## config.mk

```make
export PLATFORM = asap7
export DESIGN_NAME = reg_share_arbiter
export DESIGN_NICKNAME = d
export VERILOG_FILES = /design/src/rtl/reg_share_arbiter_pkg.sv /design/src/rtl/rr_pick.sv /design/src/rtl/reg_share_arbiter.sv
export SDC_FILE = /design/constraint.sdc
export NUM_CORES = 1
export LEC_CHECK = 0
export ABC_AREA = 1
export BUFFER_PORTS_ARGS = -buffer_cell BUFx2_ASAP7_75t_R
export CAP_MARGIN = 20
export CORE_ASPECT_RATIO = 0.75
export CORE_MARGIN = 3
export CORE_UTILIZATION = 50
export CORNER = WC
export DETAILED_ROUTE_END_ITERATION = 12
export PLACE_DENSITY_LB_ADDON = 0.2
export SLEW_MARGIN = 5
export SYNTH_ARGS = -nofsm -noshare
export SYNTH_HDL_FRONTEND = slang
export SYNTH_HIERARCHICAL = 1
export SYNTH_MINIMUM_KEEP_SIZE = 0
export SYNTH_SLANG_ARGS = --single-unit
```

## constraint.sdc

```tcl
# times in ps, capacitances in fF
create_clock -name clk -period 880 [get_ports clk]
set_input_delay 44 -clock clk [delete_from_list [all_inputs] [get_ports clk]]
set_output_delay 44 -clock clk [all_outputs]
set_load 1 [all_outputs]
```

## src/rtl/reg_share_arbiter_pkg.sv

```systemverilog
// reg_share_arbiter_pkg
//   Shared definitions for the shared-register write arbiter: FSM state
//   encodings and the default requester count / data width.
package reg_share_arbiter_pkg;

  typedef enum logic [1:0] {
    ST_IDLE   = 2'd0,
    ST_WRITE  = 2'd1,
    ST_LOCKED = 2'd2
  } arb_state_e;

  localparam int DEF_N = 4;
  localparam int DEF_W = 8;

endpackage

```

## src/rtl/rr_pick.sv

```systemverilog
// rr_pick
//   Combinational round-robin picker. Searches req starting at index ptr
//   and walking upward, wrapping from N-1 back to 0, and reports the first
//   set bit.
// Ports:
//   req    in  [N-1:0]   request vector
//   ptr    in  [PW-1:0]  search start index (0..N-1)
//   idx    out [PW-1:0]  winning index (0 when valid is low)
//   onehot out [N-1:0]   one-hot of idx (all zeros when valid is low)
//   valid  out           at least one request is set
module rr_pick #(
  parameter int N  = 4,
  parameter int PW = (N > 1) ? $clog2(N) : 1
) (
  input  logic [N-1:0]  req,
  input  logic [PW-1:0] ptr,
  output logic [PW-1:0] idx,
  output logic [N-1:0]  onehot,
  output logic          valid
);

  always_comb begin
    valid  = 1'b0;
    idx    = '0;
    onehot = '0;
    for (int off = 0; off < N; off++) begin
      int cand;
      // Explicit wrap so N does not have to be a power of two.
      cand = int'(ptr) + off;
      if (cand >= N) cand = cand - N;
      if (!valid && req[cand]) begin
        valid = 1'b1;
        idx   = PW'(cand);
      end
    end
    if (valid) onehot[idx] = 1'b1;
  end

endmodule

```

## src/rtl/reg_share_arbiter.sv

```systemverilog
// reg_share_arbiter
//   Round-robin write arbiter that owns one shared W-bit register. One
//   requester is granted at a time; its data slice is loaded into q and a
//   one-cycle ack is returned. Optional grant locking keeps the grant on
//   one requester for back-to-back writes (macro ARB_LOCK_EN).
//
// Handshake: a requester holds req[i] and wdata slice i stable from
//   assertion until it sees ack[i]. ack[i] is high for exactly one cycle
//   per completed write. A req still high in the ack cycle is arbitrated
//   again at the end of that cycle.
//
// Ports:
//   clk        in             rising-edge clock
//   rst        in             synchronous active-high reset
//   req        in  [N-1:0]    request vector
//   wdata      in  [N*W-1:0]  write data, requester i on [i*W +: W]
//   lock       in  [N-1:0]    grant-lock request (only with ARB_LOCK_EN)
//   gnt        out [N-1:0]    registered one-hot grant or zero
//   ack        out [N-1:0]    registered one-cycle write-done pulse
//   q          out [W-1:0]    shared register contents
//   state_dbg  out [1:0]      current FSM state (arb_state_e encoding)
module reg_share_arbiter
  import reg_share_arbiter_pkg::*;
#(
  parameter int N = DEF_N,
  parameter int W = DEF_W
) (
  input  logic           clk,
  input  logic           rst,
  input  logic [N-1:0]   req,
  input  logic [N*W-1:0] wdata,
`ifdef ARB_LOCK_EN
  input  logic [N-1:0]   lock,
`endif
  output logic [N-1:0]   gnt,
  output logic [N-1:0]   ack,
  output logic [W-1:0]   q,
  output logic [1:0]     state_dbg
);

  localparam int PW = $clog2(N);

  arb_state_e    state_q, state_d;
  logic [PW-1:0] ptr_q, ptr_d;
  logic [PW-1:0] win_q, win_d;
  logic [N-1:0]  gnt_q, gnt_d;
  logic [N-1:0]  ack_q, ack_d;
  logic [W-1:0]  q_q, q_d;

  logic [PW-1:0] pick_idx;
  logic [N-1:0]  pick_onehot;
  logic          pick_valid;

  logic [W-1:0]  win_slice;
  logic [N-1:0]  win_oh;
  logic [PW-1:0] ptr_inc;

  rr_pick #(
    .N  (N),
    .PW (PW)
  ) u_pick (
    .req    (req),
    .ptr    (ptr_q),
    .idx    (pick_idx),
    .onehot (pick_onehot),
    .valid  (pick_valid)
  );

  assign win_slice = wdata[win_q*W +: W];
  // Next search start after the current winner, wrapped explicitly.
  assign ptr_inc   = (win_q == PW'(N - 1)) ? '0 : win_q + PW'(1);

  always_comb begin
    win_oh        = '0;
    win_oh[win_q] = 1'b1;
  end

  always_comb begin
    state_d = state_q;
    ptr_d   = ptr_q;
    win_d   = win_q;
    gnt_d   = gnt_q;
    ack_d   = '0;
    q_d     = q_q;
    case (state_q)
      ST_IDLE: begin
        if (pick_valid) begin
          state_d = ST_WRITE;
          win_d   = pick_idx;
          gnt_d   = pick_onehot;
        end
      end
      ST_WRITE: begin
        // The write always completes, even if req[winner] has dropped.
        q_d   = win_slice;
        ack_d = win_oh;
        ptr_d = ptr_inc;
`ifdef ARB_LOCK_EN
        if (lock[win_q]) begin
          state_d = ST_LOCKED;
        end else begin
          state_d = ST_IDLE;
          gnt_d   = '0;
        end
`else
        state_d = ST_IDLE;
        gnt_d   = '0;
`endif
      end
      ST_LOCKED: begin
`ifdef ARB_LOCK_EN
        if (req[win_q]) begin
          q_d   = win_slice;
          ack_d = win_oh;
        end
        if (!lock[win_q]) begin
          state_d = ST_IDLE;
          gnt_d   = '0;
          ptr_d   = ptr_inc;
        end
`else
        state_d = ST_IDLE;
        gnt_d   = '0;
`endif
      end
      default: begin
        state_d = ST_IDLE;
        gnt_d   = '0;
      end
    endcase
  end

  always_ff @(posedge clk) begin
    if (rst) begin
      state_q <= ST_IDLE;
      ptr_q   <= '0;
      win_q   <= '0;
      gnt_q   <= '0;
      ack_q   <= '0;
      q_q     <= '0;
    end else begin
      state_q <= state_d;
      ptr_q   <= ptr_d;
      win_q   <= win_d;
      gnt_q   <= gnt_d;
      ack_q   <= ack_d;
      q_q     <= q_d;
    end
  end

  assign gnt       = gnt_q;
  assign ack       = ack_q;
  assign q         = q_q;
  assign state_dbg = state_q;

endmodule
```

==> results.md, run 1 <==
* Result of the run: complete, no violations
* Syn Nets at 254
* Worst Path Required at 930 ps
* Die height at 12.1 µm
* Vias in the first global route at between 1500 and 2000
* Netlist cell types at 27
* Simple-gate share of the synthesized area at slightly above 40%
* GR Util M3 at 6.27%
* Fmax at roughly 1800 MHz
* PortBufs at 54
* Worst skew pair latency at around 70 ps
* Ys async rst share at 0%
* Num Clock Sinks at 21
* Reg area at slightly above 6 µm²
* Final #Nets at between 300 and 400
* Multi-input logic area at roughly 16 µm²
* Peak VDD IR at ~1.1 mV
* Final ANT Viol Nets at 0
* M2 GRT Util at 7.87%
* Layout area overhead at 17.5%
* DP Wirelength at roughly 470 µm
* GRT Util Overall at 3.88%
* Period utilisation layout at a little over three fifths
* Detailed-route via count at between 1500 and 2000
* Initial cell density of the core at 54.0%
* Crit path DAT at 606 ps
* Syn Inst Count at approximately 220
* Synth Register Bits at 21
* Final Hold Fails at 0
* CTS resizes at 0
* Synth top area cells: DFFHQNx1 25%, NAND2x1 17%, AOI21x1 8.9%, NOR2x1 8.8%, OAI21x1 6.6%
* Tmin final at around 560 ps
* Slew Viols, Final at 0
* Xor and xnor fraction of the mapped netlist area at ~1.4%
* Worst-path clk slew at approximately 57 ps
* TritonRoute pass-1 iters at 3
* Share of cells above drive strength 1 at 33.6%
* Grt ovf at 0
* CP Max Fanout at 12
* GR peak layer: M2
* GP Congestion at 0.530
* Worst Path Class, Setup: register to register
* RSZ-0062 raised after global routing: false
* Core area at 45.9 µm²
* CP Capture Type: register
* Vias per Instance at 5.63
* CTS buffer count at 3
* IO Count at 56
* # rows at 21
* Clk root buf: BUFx2
* First-pass GRT wire length at between 800 and 900 µm
* Combinational family with the most area after synthesis: simple AND/OR/NAND/NOR gates
* Yosys top cell by area: DFFHQNx1
* H-tree depth at 1
* Complex-gate fraction of the synthesized area at between 20% and 30%
* Final setup viols at 0
* Post-CTS setup buffers at 0
* Startpoint types: register
* Final antenna diode count at 0
* Die Wd at 14.1 µm
* # Max-Cap Violations at 0
* Setup tns final at 0 ps
* TritonCTS clock tree: built
* Worst-margin pin slew at between 200 and 250 ps
* Pwr/cell area at a little over 3000 nW/µm²
* Most frequent cells in the layout: 58 x BUFx2, 49 x NAND2x1, 27 x INVx1
* CTS Buffer Depth at 2
* Syn Std Cell Area at between 20 and 25 µm²
* Sequential share of the synthesized area at ~25%
* Util after Layout at 63.5%
* Initial DRC count at 37
* GR Util M4 at under 10%
* Adder-Cell Fraction of Synth Area at 0%
* Yosys top cell area share at approximately 25%
* Largest net degree at the start of global routing at 21
* Most common cell after layout, fill and taps aside: BUFx2
* Post-Route WL at between 500 and 600 µm
* Fin Clk Skew at 6.04 ps
* DRC violations left at 0
* Slew margin rel. at 34.3%
* FILL cells at around 280
* Routed WL per cell at about 1.8 µm
* Mean Syn Cell Area at approximately 0.11 µm²
* Total number of yosys warnings at 33
* HP Class: primary input to register
* Primary FF master, synth: DFFHQNx1
* CTS Hold Bufs at 0
* Die area at about 170 µm²
* LEAKAGE at 323 nW
-- cell usage after synthesis (4+ instances only) --
master,n
AND3x1,7
BUFx3,4
NAND2x2,9
DFFHQNx1,21
INVx1,27
AOI21x1,19
NAND2x1,49
NOR2x2,4
OA21x2,8
OR3x1,4
OAI21x1,14
NOR2x1,25
-- per-stage QoR --
| stage | hold WS, ps | cell area (µm²) | std cells | worst slack (ps) | total power [W] |
|---|---|---|---|---|---|
| after floorplan | 70.8 | 24.8 | 216 | 440 | 0.0000716 |
| after global placement | 99.1 | 28.7 | 303 | 341 | 0.0000777 |
| after detailed placement | 99.1 | 28.7 | 303 | 327 | 0.0000781 |
| after CTS | 16.3 | 29.2 | 307 | 324 | 0.0000907 |
| after global routing | 17.9 | 29.2 | 307 | 294 | 0.0000939 |
| final | 19.0 | 29.2 | 307 | 324 | 0.0000897 |
-- worst paths after layout --
check                           startpoint  cells past startpoint        to  slack, ps
worst min register to register        q[4]                      3      q[4]         98
worst max-delay path              ptr_q[0]                      8  win_q[1]        324
worst min-delay path                   rst                      3  win_q[1]         19
worst max register to register    ptr_q[0]                      8  win_q[1]        324
-- state kept, by name, indices dropped and copies added (netlist names) --
register and flops:
ack 4, gnt 4, ptr_q 2, q 8
state_dbg 1, win_q 2
-- per-layer routing --
layer  part of all wire (%)  wire length [µm]
M2                       37               199
M3                       39               212
M4                       14                74
M5                      9.8                53
M6                        0                 0
M7                        0                 0
-- logic make-up (layout without fill, tap and decap cells) --
| family | Yosys count | after routing |
|---|---|---|
| XOR/XNOR | 2 | 2 |
| flip-flops | 21 | 21 |
| other | 1 | 1 |
| buffers and inverters | 44 | 93 |
| AND/OR/NAND/NOR | 103 | 103 |
| AO/OA/AOI/OAI | 45 | 45 |
-- worst max-delay path, stage by stage (launching register included) --
cell	delay, ps
DFFHQNx1	84
INVx1	102
INVx3	66
NOR2x1	39
NOR2x1	36
OR3x1	82
INVx1	53
OR3x1	36
AND3x1	34
-- area by class of cell --
cell class	count	share of cell area, %
Inverter	34	5.70
Tap cell	42	4.20
Sequential cell	21	21.0
Clock buffer	4	1.45
Timing Repair Buffer	55	13.8
Tie cell	1	0.150
Multi-Input combinational cell	150	53.8
-- power breakdown --
| part | internal [W] | leakage (nW) | switching (W) | total [W] |
|---|---|---|---|---|
| Combinational | 0.0000184 | 260 | 0.0000287 | 0.0000473 |
| Sequential | 0.0000271 | 56.2 | 0.00000192 | 0.0000291 |
| Clock | 0.00000648 | 7.07 | 0.00000675 | 0.0000132 |
No activity file was read; power rests on OpenSTA's default activity.
==> run 2: changes to the inputs <==
Clock period 880 ps to 525 ps, I/O delays scaled along.
==> run 2 against run 1 <==
  * Global-route usage hardly changed
  * Register-to-register slack worse by 280 ps
  * Clock skew grew 0.52 ps
  * Critical path depth is 1 higher
  * Routed wire length is 0.19% higher
  * Sequential share of layout area shrank 0.21 points
  * Fmax grew 15%
  * First-iteration DRC count grew 95%
  * Clock-buffer cell count is the same
  * Combinational power is 69% higher
  * Critical path type unchanged
  * Largest cell class unchanged
==> results.md, run 2 (synthesized netlist as in run 1, its figures left out) <==
* Worst Path Required at 576 ps
* Fmax at about 2100 MHz
* Largest register FFs at 8
* PortBufs at 54
* # Max-Cap Violations at 0
* CP Max Fanout at 9
* LEAKAGE at ~330 nW
* Worst-margin pin slew at ~200 ps
* Largest net degree at the start of global routing at 20
* # rows at 21
* DP Wirelength at around 480 µm
* Worst hold start: wdata[3]
* Clk root buf: BUFx2
* Most common cell after layout, fill and taps aside: BUFx2
* Final setup viols at 0
* Initial cell density of the core at between 50 and 60%
* Reg2reg end: win_q[0]
* Die height at 12.1 µm
* Share of cells above drive strength 1 at between 30% and 40%
* WL M2 at between 150 and 200 µm
* Tmin final at between 400 and 500 ps
* Routed WL per cell at 1.74 µm
* Final #Nets at a little over 300
* Startpoint types: register
* GRT Util Overall at between 3 and 4%
* Most frequent cells in the layout: 60 x BUFx2, 49 x NAND2x1, 27 x INVx1
* Pwr/cell area at just over 5000 nW/µm²
* R2R Path Start: ptr_q[0]
* Worst skew pair latency at approximately 70 ps
* Num Clock Sinks at 21
* CTS Buffer Depth at 2
* Final ANT Viol Nets at 0
* Worst stage delay on the critical path at 84 ps
* Vias in the first global route at 1733
* First-pass GRT wire length at ~830 µm
* Fin Clk Skew at around 6.6 ps
* CTS resizes at 0
* Slew Viols, Final at 0
* DRC violations left at 0
* M3 routed WL at 199 µm
* H-tree depth at 1
* FILL cells at roughly 290
* Highest metal used: M5
* Post-Route WL at between 500 and 600 µm
* Peak VDD IR at around 2.0 mV
* Die Wd at ~14 µm
* Final Hold Fails at 0
* CP Capture Type: register
* Worst Path Class, Setup: register to register
* IO Count at 56
* Core area at ~46 µm²
* Final antenna diode count at 0
* Die area at ~170 µm²
* Setup tns final at 0 ps
* M4 Routed Length at roughly 80 µm
* Crit path DAT at 536 ps
* Critical-path top delay cell: DFFHQNx1
* Layout area overhead at 18.7%
* Hold path depth at 5
* Period utilisation layout at approximately 92%
* RSZ-0062 raised after global routing: false
* CTS buffer count at 3
* Worst-path clk slew at 58 ps
* Worst-path cell chain: INVx1 -> BUFx6f -> NOR2x1 -> NOR2x1 -> NAND2x2 -> OR3x1 -> INVx1 -> OR3x1 -> AND3x1
* Initial DRC count at between 70 and 80
* Grt ovf at 0
* HP Class: primary input to register
* Slew margin rel. at 37.6%
* R2r setup slk at just over 40 ps
* Vias per Instance at 5.63
* TritonRoute pass-1 iters at 2
* Register-to-Register Path Depth at 9
* Endpoint, Worst Hold: q[3]
* Detailed-route via count at approximately 1700
* GP Congestion at 0.530
* Hold_ws at 7.08 ps
* TritonCTS clock tree: built
* Result of the run: complete, no violations
[run 2: layer usage]
metal | vias to the layer above | GRT usage (%)
M7 | - | 0
M6 | 0 | 0
M5 | 0 | 3.34
M4 | 40 | 2.66
M3 | 91 | 5.98
M2 | 850 | 7.43
M1 | 765 | -
[run 2: how the worst max path moves through the flow]
stage	from	end	slack [ps]	cells after the start
2_1_floorplan	ptr_q[0]	win_q[1]	85	10
3_3_place_gp	ptr_q[0]	win_q[1]	54	11
3_5_place_dp	ptr_q[0]	win_q[0]	44	9
4_1_cts	ptr_q[0]	win_q[0]	41	9
5_1_grt	ptr_q[0]	win_q[1]	19	11
6_report	ptr_q[0]	win_q[0]	41	9
[run 2: final cells by class]
| class | count | area [µm²] | area share, % |
|---|---|---|---|
| Clock buffer | 4 | 0.423 | 1.44 |
| Inverter | 34 | 1.66 | 5.64 |
| Multi-Input combinational cell | 150 | 15.7 | 53.2 |
| Sequential cell | 21 | 6.12 | 20.8 |
| Tap cell | 42 | 1.22 | 4.16 |
| Tie cell | 1 | 0.0437 | 0.149 |
| Timing Repair Buffer | 58 | 4.30 | 14.6 |
[run 2: report_power, final]
part            total, W  internal [W]  switching (W)
clock          0.0000224     0.0000109      0.0000115
sequential     0.0000485     0.0000455     0.00000300
combinational  0.0000799     0.0000312      0.0000485
[run 2: repair_timing]
action	in CTS	in global routing
endpoints found under the setup margin	0	0
setup buffers	0	0
endpoints found under the hold margin	1	0
hold buffers	1	0
[run 2: worst max-delay path: cells and delay by family, from the launching register on]
family | cells | cell delay (ps)
buffers and inverters | 3 | 158
AND/OR/NAND/NOR | 6 | 220
flip-flops | 1 | 84
[run 2: metrics by stage]
| step | area (µm²) | setup WS, ps | total power [W] | utilization (%) | cells |
|---|---|---|---|---|---|
| after floorplan | 24.8 | 84.8 | 0.000120 | - | 216 |
| after global placement | 29.0 | 53.6 | 0.000131 | 63.0 | 305 |
| after detailed placement | 29.0 | 44.4 | 0.000131 | 63.0 | 305 |
| after CTS | 29.5 | 40.6 | 0.000152 | 64.1 | 310 |
| after global routing | 29.5 | 19.1 | 0.000158 | 64.1 | 310 |
| final | 29.5 | 40.8 | 0.000151 | 64.1 | 310 |
==> run 3: changes to the inputs <==
Settings changed: ABC_AREA 1 to unset.
==> run 3 against run 2 <==
  * Sequential share of layout area rose by 5.6 points
  * Non-clock buffer count fell by 2
  * Register-to-register slack improved by 110 ps
  * Die area fell by 13%
  * Routed wire length fell by 14%
==> results.md, run 3 <==
* Result of the run: complete, no violations
* CP Max Fanout at 9
* Ys async rst share at 0%
* R2r setup slk at roughly 150 ps
* Util after Layout at about 63%
* R2R Path Start: ptr_q[1]
* Worst-path clk slew at roughly 56 ps
* M4 Routed Length at approximately 66 µm
* LEAKAGE at roughly 270 nW
* # rows at 19
* Primary FF master, synth: DFFHQNx1
* Most common cell in the netlist: INVx1
* Die height at around 11 µm
* Final antenna diode count at 0
* GR Util M4 at between 3 and 4%
* Final Hold Fails at 0
* Routed WL per cell at between 1.5 and 2 µm
* GR peak layer: M3
* Num Clock Sinks at 21
* Worst-path cell chain: INVx1 -> INVx4 -> AO21x1 -> NAND2x1 -> OA211x2 -> INVx1 -> NAND2x1 -> OA211x2
* H-tree depth at 1
* HP Class: primary input to register
* Critical-path top delay cell: DFFHQNx1
* Total number of yosys warnings at 33
* Share of cells above drive strength 1 at 48.1%
* Multi-input logic area at 9.89 µm²
* Synth Register Bits at 21
* Post-Route WL at approximately 470 µm
* FILL cells at approximately 210
* Worst hold start: wdata[28]
* Post-CTS setup buffers at 0
* Simple-gate share of the synthesized area at between 20% and 30%
* Final setup viols at 0
* Syn Inst Count at about 170
* DP Wirelength at a little over 400 µm
* Vias per Instance at about 6
* Top cells by count, synth: 27 x INVx1, 23 x AO21x1, 21 x DFFHQNx1
* M3 routed WL at ~170 µm
* Clk root buf: BUFx2
* Largest net degree at the start of global routing at 22
* Detailed-route via count at approximately 1500
* CP top delay family: compound AO/OA/AOI/OAI gates
* GRT Util Overall at around 3.6%
* Slew margin rel. at 32.6%
* Vias in the first global route at 1422
* # Max-Cap Violations at 0
* Layout area overhead at 20.5%
* Mean Syn Cell Area at around 0.11 µm²
* Worst skew pair latency at a little under 70 ps
* Inst Count DP at around 240
* IO Count at between 50 and 60
* Final std cells w/o fill at between 200 and 300
* Combinational family with the most area after synthesis: compound AO/OA/AOI/OAI gates
* Hold path depth at 3
* Setup tns final at 0 ps
* CP Capture Type: register
* GP Congestion at ~0.51
* PortBufs at 54
* Final ANT Viol Nets at 0
* First-pass GRT wire length at approximately 690 µm
* Complex-gate fraction of the synthesized area at ~27%
* Synth top area cells: DFFHQNx1 32%, AO21x1 10%, AND2x2 9.1%, AO221x1 6.8%, INVx1 6.1%
* Final #Nets at approximately 250
* Worst stage delay on the critical path at 95 ps
* Most frequent cells in the layout: 59 x BUFx2, 27 x INVx1, 23 x AO21x1
* Yosys top cell area share at between 30% and 40%
* GR Util M3 at 5.92%
* Syn Nets at about 210
* TritonCTS clock tree: built
* Most common cell after layout, fill and taps aside: BUFx2
* TritonRoute pass-1 iters at 3
* Reg area at about 6.1 µm²
* Syn Std Cell Area at ~19 µm²
* CTS buffer count at 3
* Pwr/cell area at around 4100 nW/µm²
* Worst slack at placement at approximately 160 ps
* Startpoint types: register
* Fin Clk Skew at between 6 and 7 ps
* RSZ-0062 raised after global routing: false
* Worst Path Buf+Inv at 3
* Worst Path Required at approximately 570 ps
* Die area at 150 µm²
* Worst Path Class, Setup: register to register
* Worst setup margin at around 150 ps
* Netlist cell types at 27
* Crit path DAT at 427 ps
* Slew Viols, Final at 0
* M2 GRT Util at about 6%
* Xor and xnor fraction of the mapped netlist area at less than 1%
* CTS Buffer Depth at 2
* Die Wd at 13.2 µm
* Period utilisation layout at roughly 72%
* Initial cell density of the core at 52.6%
* Register-to-Register Path Depth at 8
* Largest register FFs at 8
* DRC violations left at 0
* Design Power at roughly 0.000095 W
* WL M2 at 141 µm
* Yosys top cell by area: DFFHQNx1
* Worst-margin pin slew at 216 ps
* Reg2reg end: gnt[3]
* Grt ovf at 0
* Initial DRC count at 77
* Endpoint, Worst Hold: q[4]
* Peak VDD IR at approximately 1.6 mV
* Sequential share of the synthesized area at 31.8%
* Tmin final at approximately 380 ps
* Fmax at about 2700 MHz
* Core area at approximately 37 µm²
* Adder-Cell Fraction of Synth Area at 0%
==> run 3: power breakdown <==
group          switching, W  leakage, nW  internal, W   total, W
combinational     0.0000119          208    0.0000163  0.0000284
clock             0.0000111         7.07    0.0000109  0.0000220
sequential       0.00000280         56.5    0.0000412  0.0000441
==> run 3: timing repair <==
item                                   4_1_cts  5_1_grt
endpoints found under the hold margin        1        0
hold buffers                                 2        0
resized for setup                            0        0
==> run 3: how the worst max path moves through the flow <==
stage / startpoint / endpoint / cells after the start
after global routing: ptr_q[1] / gnt[3] / 8
after detailed placement: ptr_q[1] / gnt[3] / 8
final: ptr_q[1] / gnt[3] / 8
after global placement: ptr_q[1] / gnt[3] / 8
after CTS: ptr_q[1] / gnt[3] / 8
after floorplan: ptr_q[1] / gnt[3] / 11
==> run 3: area by class of cell <==
type / instances / share of cell area, %
Clock buffer: 4 / 1.82
Tap cell: 38 / 4.78
Timing Repair Buffer: 56 / 17.6
Inverter: 32 / 6.54
Tie cell: 1 / 0.189
Sequential cell: 21 / 26.4
Multi-Input combinational cell: 98 / 42.6
==> run 3: kinds of logic (layout without fill, tap and decap cells) <==
kind of cell / Yosys count / in the layout
AO/OA/AOI/OAI: 49 / 49
XOR/XNOR: 1 / 1
buffers and inverters: 49 / 92
flip-flops: 21 / 21
other: 1 / 1
AND/OR/NAND/NOR: 48 / 48
==> run 3: per-stage QoR <==
| step | area [µm²] | hold WS, ps |
|---|---|---|
| after CTS | 23.2 | 9.85 |
| after global placement | 22.6 | 57.8 |
| after floorplan | 19.2 | 21.6 |
| final | 23.2 | 11.5 |
| after detailed placement | 22.6 | 57.6 |
| after global routing | 23.2 | 6.29 |
==> run 3: worst min-delay path, cell delays in order <==
cell and delay, ps:
BUFx2 23, AO21x1 27, AO221x1 34
==> run 3: layer usage <==
layer,up-vias,part of all wire [%]
M2,729,30
M1,633,-
M5,0,18
M6,0,0
M7,-,0
M3,100,37
M4,36,14
